**config.mk**
```make
export PLATFORM = ihp-sg13g2
export DESIGN_NAME = keypad_operand_capture
export DESIGN_NICKNAME = d
export VERILOG_FILES = /design/src/rtl/keypad_operand_capture.sv
export SDC_FILE = /design/constraint.sdc
export NUM_CORES = 1
export LEC_CHECK = 0
export BUFFER_PORTS_ARGS = -buffer_cell sg13g2_buf_2
export CORE_AREA = 20 20 142 109
export CTS_CLUSTER_SIZE = 7
export DETAILED_ROUTE_END_ITERATION = 10
export DIE_AREA = 0 0 162 129
export PLACE_DENSITY_LB_ADDON = 0.15
export SLEW_MARGIN = 25
export SYNTH_ARGS = -nofsm -noshare
export SYNTH_HDL_FRONTEND = slang
export SYNTH_SLANG_ARGS = --single-unit
export TNS_END_PERCENT = 20
```
**constraint.sdc**
```tcl
create_clock -name clk -period 2 [get_ports clk]
set_input_delay 0.2 -clock clk [delete_from_list [all_inputs] [get_ports clk]]
set_output_delay 0.2 -clock clk [all_outputs]
set_load 0.005 [all_outputs]
```
**src/rtl/keypad_operand_capture.sv**
```systemverilog
// keypad_operand_capture
// Turns debounced keypad presses into two decimal operands and an operator
// for the calculator datapath, and issues a one-cycle start strobe on equals.
//
// Ports:
//   clk        system clock
//   reset      asynchronous active-low reset
//   key_code   key code from the scanner, valid while key_valid=1
//   key_valid  high while a key is held
//   operand_a  first operand, unsigned binary
//   operand_b  second operand, unsigned binary
//   op_sel     00 add, 01 subtract, 10 multiply
//   calc_start one-cycle strobe, operands/op_sel frozen
//   entry_val  operand currently being typed (display)
//   digit_cnt  digits entered in the current operand
//   phase      00 ENTER_A, 01 ENTER_B, 10 RESULT
module keypad_operand_capture #(
    parameter int unsigned MAX_DIGITS = 3,
    parameter int unsigned OPW        = 10
) (
    input  logic           clk,
    input  logic           reset,
    input  logic [3:0]     key_code,
    input  logic           key_valid,
    output logic [OPW-1:0] operand_a,
    output logic [OPW-1:0] operand_b,
    output logic [1:0]     op_sel,
    output logic           calc_start,
    output logic [OPW-1:0] entry_val,
    output logic [1:0]     digit_cnt,
    output logic [1:0]     phase
);

    localparam int unsigned CNT_W = 2;

    typedef enum logic [1:0] {
        ENTER_A = 2'b00,
        ENTER_B = 2'b01,
        RESULT  = 2'b10
    } phase_t;

    phase_t           state_q, state_d;
    logic [OPW-1:0]   a_q, a_d;
    logic [OPW-1:0]   b_q, b_d;
    logic [1:0]       op_q, op_d;
    logic [CNT_W-1:0] cnt_q, cnt_d;
    logic             start_q, start_d;
    logic [OPW-1:0]   entry_q, entry_d;
    logic             key_valid_q;
    logic             rel_q;
    logic             press_c;
    logic             cnt_room_c;
    logic [OPW-1:0]   digit_c;

    // Rising edge of key_valid; rel_q masks the first cycle after reset
    // release so a key held through reset does not count as a press.
    assign press_c    = key_valid & ~key_valid_q & rel_q;
    assign cnt_room_c = (cnt_q < CNT_W'(MAX_DIGITS));
    assign digit_c    = OPW'(key_code);

    // Press detection history and reset-release qualifier
    always_ff @(posedge clk or negedge reset) begin
        if (!reset) begin
            key_valid_q <= 1'b0;
            rel_q       <= 1'b0;
        end else begin
            key_valid_q <= key_valid;
            rel_q       <= 1'b1;
        end
    end

    // State and output registers
    always_ff @(posedge clk or negedge reset) begin
        if (!reset) begin
            state_q <= ENTER_A;
            a_q     <= '0;
            b_q     <= '0;
            op_q    <= 2'b00;
            cnt_q   <= '0;
            start_q <= 1'b0;
            entry_q <= '0;
        end else begin
            state_q <= state_d;
            a_q     <= a_d;
            b_q     <= b_d;
            op_q    <= op_d;
            cnt_q   <= cnt_d;
            start_q <= start_d;
            entry_q <= entry_d;
        end
    end

    // Entry state machine: next state and next register values per key
    always_comb begin
        state_d = state_q;
        a_d     = a_q;
        b_d     = b_q;
        op_d    = op_q;
        cnt_d   = cnt_q;
        start_d = 1'b0;

        if (press_c) begin
            if (key_code <= 4'h9) begin
                unique case (state_q)
                    ENTER_A: begin
                        if (cnt_room_c) begin
                            a_d   = OPW'(a_q * OPW'(10)) + digit_c;
                            cnt_d = cnt_q + CNT_W'(1);
                        end
                    end
                    ENTER_B: begin
                        if (cnt_room_c) begin
                            b_d   = OPW'(b_q * OPW'(10)) + digit_c;
                            cnt_d = cnt_q + CNT_W'(1);
                        end
                    end
                    RESULT: begin
                        // New calculation starts with this digit
                        a_d     = digit_c;
                        b_d     = '0;
                        op_d    = 2'b00;
                        cnt_d   = CNT_W'(1);
                        state_d = ENTER_A;
                    end
                    default: state_d = ENTER_A;
                endcase
            end else if (key_code <= 4'hC) begin
                // Operator: A moves to B; B may still change its mind
                // until the first B digit
                if (state_q == ENTER_A) begin
                    op_d    = 2'(key_code - 4'hA);
                    cnt_d   = '0;
                    state_d = ENTER_B;
                end else if (state_q == ENTER_B && cnt_q == '0) begin
                    op_d = 2'(key_code - 4'hA);
                end
            end else if (key_code == 4'hD) begin
                a_d     = '0;
                b_d     = '0;
                op_d    = 2'b00;
                cnt_d   = '0;
                state_d = ENTER_A;
            end else if (key_code == 4'hE) begin
                if (state_q == ENTER_B) begin
                    state_d = RESULT;
                    start_d = 1'b1;
                end
            end
        end

        entry_d = (state_d == ENTER_A) ? a_d : b_d;
    end

    assign operand_a  = a_q;
    assign operand_b  = b_q;
    assign op_sel     = op_q;
    assign calc_start = start_q;
    assign entry_val  = entry_q;
    assign digit_cnt  = cnt_q;
    assign phase      = state_q;

endmodule

```
=== After elaboration in Yosys (flattened, before gate mapping) ===
Index checks and enable logic that the tools add are counted.
Widths: inputs -> output; s select.

* Bitwise logic cells: 3
* Multiplexer cells: 38
* Equality and inequality tests: 9
* Add/sub/neg operators: 4
* Order comparisons: 3
* Reduce and logical (&&, ||, !) cells: 8
* Multiply operators: 2

{| class="wikitable"
|+ Operator list
! kind !! number
|-
| $mux 10 || 11
|-
| $pmux 10 s2 || 2
|-
| $mux 2 || 18
|-
| $add 10x4->10 || 2
|-
| $mul 10x3->9 const B || 2
|-
| $eq 4x4->1 const B || 2
|-
| $le 4x4->1 const B || 2
|-
| $logic_not 2->1 || 3
|-
| $mux 1 || 6
|-
| $ne 3x2->1 const B || 2
|-
| $reduce_and 5->1 || 1
|-
| $ne 4x2->1 const B || 1
|-
| $pmux 2 s2 || 1
|-
| $reduce_and 4->1 || 1
|-
| $ne 3x3->1 const B || 1
|-
| $reduce_bool 3->1 || 1
|-
| $add 2x1->2 const B || 1
|-
| $and 1x1->1 || 2
|-
| $eq 2x1->1 const B || 1
|-
| $eq 2x2->1 const B || 1
|-
| $lt 2x2->1 const B || 1
|-
| $ne 2x1->1 const B || 1
|-
| $reduce_or 2->1 || 1
|-
| $sub 2x2->2 const B || 1
|-
| 2 further kinds || 2
|}

* Logic and storage cells: 76
* Bits in registers: 39
* Bits of input ports: 7
* Output and inout bits: 37

=== Logic depth before layout (Yosys ltp) ===
Gate-level depths: netlist (run 1).

* Depth after elaboration: 9
* Depth in mapped cells: 11

=== Worst setup path after synthesis (run 1) ===
Ideal clock, no wire load.

* Path type: register to register
* Start point: register b_q[1], in the netlist operand_b[1]
* End point: register entry_q[9], in the netlist entry_val[9]
* Library setup time: 0.125 ns
* Data required time: 1.875 ns
* Cell stages (with the launch flop): 10
* Arrival time: 1.358 ns
* Slack: 0.517 ns
* Path through: dfrbpq_1 buf_1 xnor2_1 mux2_1 o21ai_1 nand3_1 nor4_1 xnor2_1 a221oi_1 o21ai_1

* Longest elaborated chain between the ends: 7

{| class="wikitable"
|+ Ends and longest elaborated chain
! element !! RTL line !! source
|-
| start: declaration || 44 || <nowiki>logic [OPW-1:0] b_q, b_d;</nowiki>
|-
| start signal: assignment || 77 || <nowiki>b_q <= '0;</nowiki>
|-
| start signal: assignment || 85 || <nowiki>b_q <= b_d;</nowiki>
|-
| $mul 10x3->9 || 113 || <nowiki>b_d = OPW'(b_q * OPW'(10)) + digit_c;</nowiki>
|-
| $add 10x4->10 || 113 ||
|-
| $mux 10 || 112 || <nowiki>if (cnt_room_c) begin</nowiki>
|-
| $pmux 10 s2 || 104 || <nowiki>unique case (state_q)</nowiki>
|-
| $mux 10 || 103 || <nowiki>if (key_code <= 4'h9) begin</nowiki>
|-
| $mux 10 || 102 || <nowiki>if (press_c) begin</nowiki>
|-
| $mux 10 || 151 || <nowiki>entry_d = (state_d == ENTER_A) ? a_d : b_d;</nowiki>
|-
| via entry_d[9] || 48 || <nowiki>logic [OPW-1:0] entry_q, entry_d;</nowiki>
|-
| end signal: assignment || 89 || <nowiki>entry_q <= entry_d;</nowiki>
|-
| end: declaration || 48 ||
|}

The timed path passes the listed nets, and every way through them passes these cells.
A chain may end at the register's enable or synchronous reset.

=== Worst setup path in the final report (run 1) ===
* Start point: register a_q[2], in the netlist operand_a[2]
* End point: register entry_q[9], in the netlist entry_val[9]

* Longest elaborated chain between the ends: 7

{| class="wikitable"
|+ Ends and longest elaborated chain
! element !! RTL line !! source
|-
| start: declaration || 43 || <nowiki>logic [OPW-1:0] a_q, a_d;</nowiki>
|-
| start signal: assignment || 76 || <nowiki>a_q <= '0;</nowiki>
|-
| start signal: assignment || 84 || <nowiki>a_q <= a_d;</nowiki>
|-
| $mul 10x3->9 || 107 || <nowiki>a_d = OPW'(a_q * OPW'(10)) + digit_c;</nowiki>
|-
| $add 10x4->10 || 107 ||
|-
| $mux 10 || 106 || <nowiki>if (cnt_room_c) begin</nowiki>
|-
| $pmux 10 s2 || 104 ||
|-
| $mux 10 || 103 ||
|-
| $mux 10 || 102 ||
|-
| $mux 10 || 151 ||
|-
| via entry_d[9] || 48 ||
|}

The timed path passes the listed nets, and every way through them passes these cells.

==> metrics.yaml, run 1 <==
status:
  status: "completed"
power:
  power_density_nw_per_um2: 419.4
  total_leakage_power_nw: 247.7
  peakVddDrop_uv: 17470
floorplanning:
  std_cell_rows: 22
  io-pin-count: 44
  fp.dieW_um: 162
  core_um2: 10100
  dieHeight_um: 129
  initial_core_util_pct: 60.58
  fp.dieArea_um2: 20900
  nWellTaps: 0
cts:
  root_buffer_cell: "sg13g2_buf_4"
  ctsLongestPathBuffers: 2
  cts_made_buffers: 9
  post_cts_resized: 0
  clkTransAtPathRegs_ns: 0.05
  clk_latency_ns: 0.23
  cts_tree: "done"
  number_of_h_tree_branching_levels: 3
  post_cts.repair.setup_buffers: 0
  ctsHoldBuffers: 0
  numClockSinks: 39
synth:
  post-synth-top-area-fraction_pct: 31.23
  ys.flop_type: "sg13g2_dfrbpq_1"
  yosysUniqueCellTypes: 32
  ys_ff_latch: 39
  synth.cell_area_um2: 6118
  synth.top_cells.by_area: "sg13g2_dfrbpq_1 (31%), sg13g2_o21ai_1 (8.2%), sg13g2_xnor2_1 (5.9%)"
  synth_fp_nets: 469
  netlist.top_cell.by_area: "sg13g2_dfrbpq_1"
  synth_cells: 462
  yosysWarningCount: 1
  synthesis.area_per_instance_um2: 13.24
  yosysSeqAreaShare_pct: 31.23
detailed_routing:
  wirelength_metal2_um: 5938
  firstDrtPassIters: 4
  metal3_wirelength_um: 7117
  routed_wl_um: 13380
  detail_route.drc_violations: 0
  vias: 3395
  viasPerCell: 6.454
  metal4_length_um: 325
  drc_marker_count_from_the_first_detailed_route_iteration: 167
  route.detailed.wl_per_inst_um: 25.44
  antenna_violating_nets_post_route: 0
grt:
  antenna_found_initial: 0
  grt_pass1_wl_um: 21700
  globalRouteTotalUtil_pct: 8.992
  grt_pass1_vias: 3529
  grt_start_max_net_pins: 9
  gr-total-overflow: 0
hold_path:
  hold_path.startpoint: "key_valid"
  hold_path.class: "in -> reg"
sta:
  slew_headroom_pct: 86.00
  fin_crit_ns: 1.854
  period_share_pct: 92.68
  setup_repair_after_global_routing_missed_its_margin: "no"
  final_max_slew_viol_count: 0
  fmax_mhz: 539.5
  setup-violations-final: 0
  drv_fanout: 0
  clock_skew_ns: 0.009095
  tightest_slew_ns: 0.3511
  hold-worst-slack_ns: 0.07189
  finalHoldViolations: 0
  setup_total_negative_slack_ns: 0
worst_setup_path:
  critical_path.cell_chain: "buf_1 > and2_1 > a221oi_1 > or3_1 > a221oi_1 > nor2b_1 > a221oi_1 > xnor2_1 > o21ai_1"
  critPathMostFrequentCell: "sg13g2_a221oi_1"
  timing_worst_setup_path_type: "reg -> reg"
  worst_ep_arrival_time_ns: 1.95
  critPathRequiredTime_ns: 2.09
  worst_r2r_start: "operand_a[2]$_DFF_PN0_"
  slowest_delay_ns: 0.33
  cp-start-kind: "flop"
  timing.critical_path.slowest_stage_cell: "sg13g2_a221oi_1"
  worst_setup_path_end_kind: "flop"
  cp_startpoint: "operand_a[2]$_DFF_PN0_"
  critical_path.max_fanout: 8
placement:
  place.port_buffers: 43
  gp_congestion: 0.5226
  dpl.hpwl_um: 10800
finish:
  antenna_cells_inserted: 0
  fillCellCount: 549
  final_cell_mix: "sg13g2_o21ai_1 (55), sg13g2_buf_1 (48), sg13g2_buf_2 (46)"
  leading_cell_type_in_the_layout_fill_and_taps_excluded: "sg13g2_o21ai_1"
  fin_util_pct: 65.29
  syn_to_final_growth_pct: 7.770
  nets: 534
  fraction_of_layout_cells_with_a_size_suffix_above_1_pct: 11.41
run:
  drv_cap: 0
==> logic make-up (layout without fill, tap and decap cells) <==
family                    after synthesis  after routing  synth area share, %
xor gates and xnor gates               34             34                8.067
buffers and inverters                  69            133                9.550
other                                   1              1               0.1186
DFF                                    39             39                31.23
and+or+nand+nor                       176            176                25.39
AOI/OAI and AO/OA                     128            128                21.20
muxes                                  15             15                4.449
==> synthesized netlist by cell type (2+ instances only) <==
cell type,number
sg13g2_a22oi_1,16
sg13g2_nor4_1,3
sg13g2_nor2_2,2
sg13g2_buf_1,22
sg13g2_and2_1,17
sg13g2_a21o_1,13
sg13g2_o21ai_1,55
sg13g2_inv_1,29
sg13g2_mux2_1,15
sg13g2_or3_1,3
sg13g2_a21oi_1,33
sg13g2_buf_2,9
sg13g2_nand2_1,42
sg13g2_dfrbpq_1,39
sg13g2_nand3_1,12
sg13g2_or2_1,11
sg13g2_nand4_1,9
sg13g2_a221oi_1,11
sg13g2_xor2_1,9
sg13g2_xnor2_1,25
sg13g2_nor2b_1,10
sg13g2_nor3_1,17
sg13g2_nand3b_1,3
sg13g2_nand2b_1,14
sg13g2_buf_4,3
sg13g2_nor2_1,26
sg13g2_buf_8,6
sg13g2_and3_1,4
==> cell type report <==
cell class | count | area (um^2) | area share, %
timing repair buffer | 94 | 765.7 | 11.61
clock buffer | 9 | 130.6 | 1.981
clock inverter | 1 | 5.443 | 0.08255
inverter | 29 | 157.9 | 2.394
sequential | 39 | 1911 | 28.98
multi-input combinational | 353 | 3616 | 54.84
tie | 1 | 7.258 | 0.1101
==> layer usage <==
| metal | vias up | track usage (%) | share of wire [%] |
|---|---|---|---|
| Metal5 | - | 0 | 0 |
| Metal2 | 1589 | 19.61 | 44 |
| Metal3 | 68 | 16.68 | 53 |
| Metal4 | 0 | 0 | 2.4 |
| Metal1 | 1738 | - | - |
==> sequential cells by signal, indices dropped and copies added, names as in the netlist <==
register / count
operand_b: 10
digit_cnt: 2
calc_start: 1
key_valid_q: 1
entry_val: 10
rel_q: 1
operand_a: 10
phase: 2
op_sel: 2
==> stage by stage <==
stage | power, W | area, um^2 | setup slack (ns) | instances
final | 0.002765 | 6594 | 0.1463 | 526
after CTS | 0.002753 | 6594 | 0.1972 | 526
after global routing | 0.002915 | 6594 | 0.04110 | 526
after global placement | 0.002394 | 6457 | 0.3024 | 516
after detailed placement | 0.002417 | 6457 | 0.2205 | 516
after floorplan | 0.002136 | 6118 | 0.5173 | 462
==> critical path, delay by kind of cell (launching register included) <==
family / cells / cell delay [ns]
AND/OR/NAND/NOR: 3 / 0.49
AO/OA/AOI/OAI: 4 / 0.62
XOR/XNOR: 1 / 0.15
buffers and inverters: 1 / 0.20
flip-flops: 1 / 0.27
==> where the power goes <==
| part | switching [W] | internal, W |
|---|---|---|
| Clock | 0.000172 | 0.000166 |
| Combinational | 0.000645 | 0.000449 |
| Sequential | 0.000100 | 0.00123 |
==> final timing paths <==
check | slack, ns | cells past startpoint | to
worst max-delay path | 0.15 | 9 | entry_val[9]$_DFF_PN0_
worst min-delay path | 0.07 | 1 | key_valid_q$_DFF_PN0_
worst max register to register | 0.15 | 9 | entry_val[9]$_DFF_PN0_
worst min register to register | 0.30 | 2 | op_sel[0]$_DFFE_PN0P_
max in group asynchronous | 1.27 | 3 | operand_b[8]$_DFF_PN0_
min in group asynchronous | 0.21 | 1 | operand_a[2]$_DFF_PN0_
Power figures use the tool's default switching activity.
==> run 2: changes to the inputs <==
--- a/config.mk
+++ b/config.mk
@@ -11,6 +11,7 @@
 export DETAILED_ROUTE_END_ITERATION = 10
 export DIE_AREA = 0 0 162 129
 export PLACE_DENSITY_LB_ADDON = 0.15
+export SETUP_SLACK_MARGIN = 0.4
 export SLEW_MARGIN = 25
 export SYNTH_ARGS = -nofsm -noshare
 export SYNTH_HDL_FRONTEND = slang
==> metrics.yaml, run 2 (synthesis results as in run 1) <==
status:
  status: "completed"  # unchanged
sta:
  final_max_slew_viol_count: 0  # unchanged
  drv_fanout: 0  # unchanged
  fin_crit_ns: 1.617  # was 1.854 ns
  clock_skew_ns: 0.009653  # was 0.009095 ns
  setup-violations-final: 0  # unchanged
  setup_total_negative_slack_ns: 0  # unchanged
  tightest_slew_ns: 0.2840  # was 0.3511 ns
  period_share_pct: 80.87  # was 92.68%
  finalHoldViolations: 0  # unchanged
  fmax_mhz: 618.3  # was 539.5 MHz
  slew_headroom_pct: 88.67  # was 86.00%
  setup_repair_after_global_routing_missed_its_margin: "yes"  # was no
power:
  peakVddDrop_uv: 17480  # was 17470 uV
  total_leakage_power_nw: 242.6  # was 247.7 nW
  total_power_w: 0.002833  # was 0.002765 W
  power_density_nw_per_um2: 419.9  # was 419.4 nW/um^2
placement:
  dpl.hpwl_um: 10800  # unchanged
  place.port_buffers: 43  # unchanged
  gp_congestion: 0.5226  # unchanged
  placedCellCount: 516  # unchanged
detailed_routing:
  routed_wl_um: 13540  # was 13380 um
  route.detailed.wl_per_inst_um: 25.32  # was 25.44 um
  antenna_violating_nets_post_route: 0  # unchanged
  firstDrtPassIters: 4  # unchanged
  drc_marker_count_from_the_first_detailed_route_iteration: 183  # was 167
  viasPerCell: 6.400  # was 6.454
  vias: 3424  # was 3395
  detail_route.drc_violations: 0  # unchanged
floorplanning:
  std_cell_rows: 22  # unchanged
  io-pin-count: 44  # unchanged
  initial_core_util_pct: 60.58  # unchanged
  fp.dieW_um: 162  # unchanged
  core_um2: 10100  # unchanged
  fp.dieArea_um2: 20900  # unchanged
  dieHeight_um: 129  # unchanged
  nWellTaps: 0  # unchanged
grt:
  grt_pass1_vias: 3532  # was 3529
  globalRouteTotalUtil_pct: 9.025  # was 8.992%
  gr-total-overflow: 0  # unchanged
  antenna_found_initial: 0  # unchanged
  grt_pass1_wl_um: 21770  # was 21700 um
  grt_start_max_net_pins: 9  # unchanged
run:
  drv_cap: 0  # unchanged
cts:
  clk_latency_ns: 0.23  # about the same
  cts_tree: "done"  # unchanged
  cts_made_buffers: 9  # unchanged
  number_of_h_tree_branching_levels: 3  # unchanged
  numClockSinks: 39  # unchanged
  clkTransAtPathRegs_ns: 0.04  # was 0.05 ns
  ctsLongestPathBuffers: 2  # unchanged
  root_buffer_cell: "sg13g2_buf_4"  # unchanged
finish:
  nets: 543  # was 534
  syn_to_final_growth_pct: 10.29  # was 7.770%
  final_cell_mix: "sg13g2_o21ai_1 (55), sg13g2_buf_2 (55), sg13g2_buf_1 (44)"  # was sg13g2_o21ai_1 (55), sg13g2_buf_1 (48), sg13g2_buf_2 (46)
  antenna_cells_inserted: 0  # unchanged
  fillCellCount: 535  # was 549
  fin_cells: 535  # was 526
  fraction_of_layout_cells_with_a_size_suffix_above_1_pct: 15.14  # was 11.41%
  area_of_the_multi_input_gates_um2: 3631  # was 3616 um^2
  regArea_um2: 1920  # was 1911 um^2
worst_setup_path:
  worst_setup_path_end_kind: "flop"  # unchanged
  critPathRequiredTime_ns: 2.09  # about the same
  critical_path.max_fanout: 8  # unchanged
  worst_ep_arrival_time_ns: 1.71  # was 1.95 ns
  timing_worst_setup_path_type: "reg -> reg"  # unchanged
  cp-start-kind: "flop"  # unchanged
hold_path:
  hold_path.class: "in -> reg"  # unchanged
[run 2: what timing repair did]
action,4_1_cts,5_1_grt
hold buffers,0,0
gates resized for setup,9,16
setup buffers,2,7
pin swaps,3,11
endpoints found under the hold margin,0,0
setup endpoints to repair,7,13
[run 2: worst paths after layout]
| path | from | to | slack, ns | depth (start not counted) |
|---|---|---|---|---|
| max | operand_a[1]$_DFF_PN0_ | entry_val[9]$_DFF_PN0_ | 0.38 | 10 |
| min | key_valid | key_valid_q$_DFF_PN0_ | 0.07 | 1 |
| max reg2reg | operand_a[1]$_DFF_PN0_ | entry_val[9]$_DFF_PN0_ | 0.38 | 10 |
| min reg2reg | op_sel[0]$_DFFE_PN0P_ | op_sel[0]$_DFFE_PN0P_ | 0.30 | 2 |
| max in group asynchronous | reset | operand_b[8]$_DFF_PN0_ | 1.28 | 3 |
| min in group asynchronous | reset | operand_a[2]$_DFF_PN0_ | 0.21 | 1 |
[run 2: final cells by class]
type | instances | area share [%]
tie | 1 | 0.1076
inverter | 29 | 2.366
clock buffer | 9 | 1.936
sequential | 39 | 28.45
multi-input combinational | 353 | 53.80
clock inverter | 1 | 0.08067
timing repair buffer | 103 | 13.26
[run 2: layer usage]
metal	up-vias	wire length (um)	global-route usage, %
Metal5	-	0	0
Metal4	0	270	0
Metal3	68	7103	16.69
Metal2	1597	6170	19.74
Metal1	1759	-	-
[run 2: report_power, final]
part / internal [W] / switching (W)
clock: 0.000166 / 0.000175
sequential: 0.00124 / 0.000101
combinational: 0.000498 / 0.000655
[run 2: metrics by stage]
step / hold WS, ns / utilization (%) / worst slack [ns] / cell area (um^2)
floorplan: 0.2322 / - / 0.5173 / 6118
detailed placement: 0.2911 / 63.94 / 0.2205 / 6457
global placement: 0.2906 / 63.94 / 0.3024 / 6457
finish: 0.07086 / 66.82 / 0.3827 / 6748
global route: 0.04578 / 66.82 / 0.3017 / 6748
CTS: 0.06221 / 65.72 / 0.3797 / 6637
[run 2: worst max-delay path, stage by stage, from the launching register on]
cell and delay, ns:
sg13g2_dfrbpq_2 0.21, sg13g2_buf_8 0.09, sg13g2_or2_1 0.12, sg13g2_a221oi_1 0.21, sg13g2_o21ai_1 0.11, sg13g2_a221oi_1 0.16
sg13g2_buf_2 0.14, sg13g2_nor2b_2 0.12, sg13g2_a221oi_1 0.09, sg13g2_xnor2_1 0.13, sg13g2_o21ai_1 0.10
==> run 3: changes to the inputs <==
==> constraint.sdc (replaced) <==
create_clock -name clk -period 1.6 [get_ports clk]
set_input_delay 0.16 -clock clk [delete_from_list [all_inputs] [get_ports clk]]
set_output_delay 0.16 -clock clk [all_outputs]
set_load 0.005 [all_outputs]
==> metrics.yaml, run 3 (synthesis results as in run 1) <==
worst_setup_path:
  cp-start-kind: "flop"  # unchanged
  worst_setup_path_end_kind: "flop"  # unchanged
  worst_ep_arrival_time_ns: 1.62  # was 1.71 ns
  timing_worst_setup_path_type: "reg -> reg"  # unchanged
  critPathRequiredTime_ns: 1.69  # was 2.09 ns
  critical_path.max_fanout: 7  # was 8
grt:
  antenna_found_initial: 0  # unchanged
  global_route.usage.metal4_pct: 0  # unchanged
  top_usage_layer: "Metal2"  # unchanged
  gr-total-overflow: 0  # unchanged
  grt_pass1_vias: 3648  # was 3532
  metal2_usage_pct: 20.06  # was 19.74%
  grtUsagemetal3_pct: 17.10  # was 16.69%
  globalRouteTotalUtil_pct: 9.209  # was 9.025%
  grt_start_max_net_pins: 9  # unchanged
  grt_pass1_wl_um: 22380  # was 21770 um
sta:
  period_share_pct: 95.84  # was 80.87%
  fin_crit_ns: 1.533  # was 1.617 ns
  setup_repair_after_global_routing_missed_its_margin: "yes"  # unchanged
  setup-violations-final: 0  # unchanged
  finalHoldViolations: 0  # unchanged
  tightest_slew_ns: 0.2474  # was 0.2840 ns
  fmax_mhz: 652.2  # was 618.3 MHz
  slew_headroom_pct: 90.13  # was 88.67%
  drv_fanout: 0  # unchanged
  clock_skew_ns: 0.006580  # was 0.009653 ns
  final_max_slew_viol_count: 0  # unchanged
  hold-worst-slack_ns: 0.02731  # was 0.07086 ns
floorplanning:
  core_um2: 10100  # unchanged
  nWellTaps: 0  # unchanged
  fp.dieArea_um2: 20900  # unchanged
  std_cell_rows: 22  # unchanged
  dieHeight_um: 129  # unchanged
  fp.dieW_um: 162  # unchanged
  initial_core_util_pct: 60.58  # unchanged
  io-pin-count: 44  # unchanged
finish:
  final_cell_mix: "sg13g2_buf_1 (72), sg13g2_buf_2 (72), sg13g2_o21ai_1 (55)"  # was sg13g2_o21ai_1 (55), sg13g2_buf_2 (55), sg13g2_buf_1 (44)
  nets: 590  # was 543
  area_of_the_multi_input_gates_um2: 3774  # was 3631 um^2
  fraction_of_layout_cells_with_a_size_suffix_above_1_pct: 25.51  # was 15.14%
  fillCellCount: 476  # was 535
  regArea_um2: 1934  # was 1920 um^2
  syn_to_final_growth_pct: 21.56  # was 10.29%
  antenna_cells_inserted: 0  # unchanged
  fin_util_pct: 73.64  # was 66.82%
detailed_routing:
  detail_route.drc_violations: 0  # unchanged
  viasPerCell: 6.400  # about the same
  firstDrtPassIters: 4  # unchanged
  vias: 3763  # was 3424
  drc_marker_count_from_the_first_detailed_route_iteration: 176  # was 183
  route.detailed.wl_per_inst_um: 24.95  # was 25.32 um
  antenna_violating_nets_post_route: 0  # unchanged
  routed_wl_um: 14670  # was 13540 um
cts:
  number_of_h_tree_branching_levels: 3  # unchanged
  root_buffer_cell: "sg13g2_buf_4"  # unchanged
  cts_tree: "done"  # unchanged
  ctsLongestPathBuffers: 2  # unchanged
  cts_made_buffers: 9  # unchanged
  clk_latency_ns: 0.23  # about the same
  clkTransAtPathRegs_ns: 0.05  # was 0.04 ns
  numClockSinks: 39  # unchanged
status:
  status: "completed"  # unchanged
placement:
  place.port_buffers: 43  # unchanged
  dpl.hpwl_um: 10970  # was 10800 um
  gp_congestion: 0.5265  # was 0.5226
power:
  peakVddDrop_uv: 15210  # was 17480 uV
  power_density_nw_per_um2: 517.4  # was 419.9 nW/um^2
  total_leakage_power_nw: 214.3  # was 242.6 nW
hold_path:
  hold_path.class: "in -> reg"  # unchanged
run:
  drv_cap: 0  # unchanged
run 3: cell types whose count changed in the layout (fill, tap and decap cells not counted), moves of 7 or more:
cell	delta
sg13g2_dfrbpq_2	+8
sg13g2_a21oi_1	-7
sg13g2_inv_1	-7
sg13g2_buf_2	+17
sg13g2_buf_1	+28
sg13g2_inv_2	+7
sg13g2_nor3_2	+9
sg13g2_dfrbpq_1	-8
sg13g2_a21oi_2	+7
sg13g2_nor3_1	-9
run 3: area by class of cell:
cell class,count,share of cell area (%)
Clock buffer,15,2.342
Tie cell,1,0.09758
Sequential cell,39,26.01
Timing Repair Buffer,150,18.42
Inverter,29,2.318
Multi-Input combinational cell,353,50.74
Clock inverter,1,0.07319
run 3: stage by stage:
stage	setup WS (ns)	TNS, ns	instances	area [um^2]	total power (W)
finish	0.06663	0	588	7437	0.003848
global route	-0.02453	-0.02969	588	7437	0.004041
CTS	0.04900	0	566	6971	0.003644
detailed placement	-0.05099	-0.1530	541	6673	0.003089
global placement	0.04075	0	541	6673	0.003044
floorplan	0.1600	0	462	6140	0.002691
run 3: critical path: stages, from the launching register on:
cell and delay [ns]:
sg13g2_dfrbpq_2 0.24, sg13g2_buf_2 0.10, sg13g2_buf_2 0.10, sg13g2_a21o_1 0.09, sg13g2_a21oi_2 0.08, sg13g2_nor4_2 0.19
sg13g2_nor2_2 0.10, sg13g2_xnor2_1 0.11, sg13g2_xnor2_1 0.16, sg13g2_o21ai_1 0.10, sg13g2_a22oi_1 0.11
run 3: worst paths after layout:
check / cells after the start / endpoint / from / slack [ns]
worst min register to register: 2 / op_sel[0]$_DFFE_PN0P_ / op_sel[0]$_DFFE_PN0P_ / 0.32
worst min-delay path: 1 / key_valid_q$_DFF_PN0_ / key_valid / 0.03
worst max register to register: 10 / entry_val[8]$_DFF_PN0_ / operand_a[3]$_DFF_PN0_ / 0.07
max in group asynchronous: 3 / entry_val[7]$_DFF_PN0_ / reset / 0.98
min in group asynchronous: 1 / digit_cnt[0]$_DFFE_PN0P_ / reset / 0.14
worst max-delay path: 10 / entry_val[8]$_DFF_PN0_ / operand_a[3]$_DFF_PN0_ / 0.07
run 3: layer usage:
layer | routed length [um] | share of wire, % | vias up
Metal4 | 809 | 5.5 | 0
Metal2 | 6421 | 44 | 1755
Metal3 | 7440 | 51 | 154
Metal1 | - | - | 1854
Metal5 | 0 | 0 | -
run 3: timing repair:
item	CTS	global route
resized for setup	17	69
setup endpoints to repair	32	33
hold buffers	0	0
setup buffers	9	22
pin swaps	15	68
cloned	0	0
run 3: report_power, final:
part           internal (W)  switching (W)  total (W)
registers           0.00155       0.000144    0.00170
logic              0.000749       0.000900    0.00165
clock network      0.000251       0.000251   0.000501
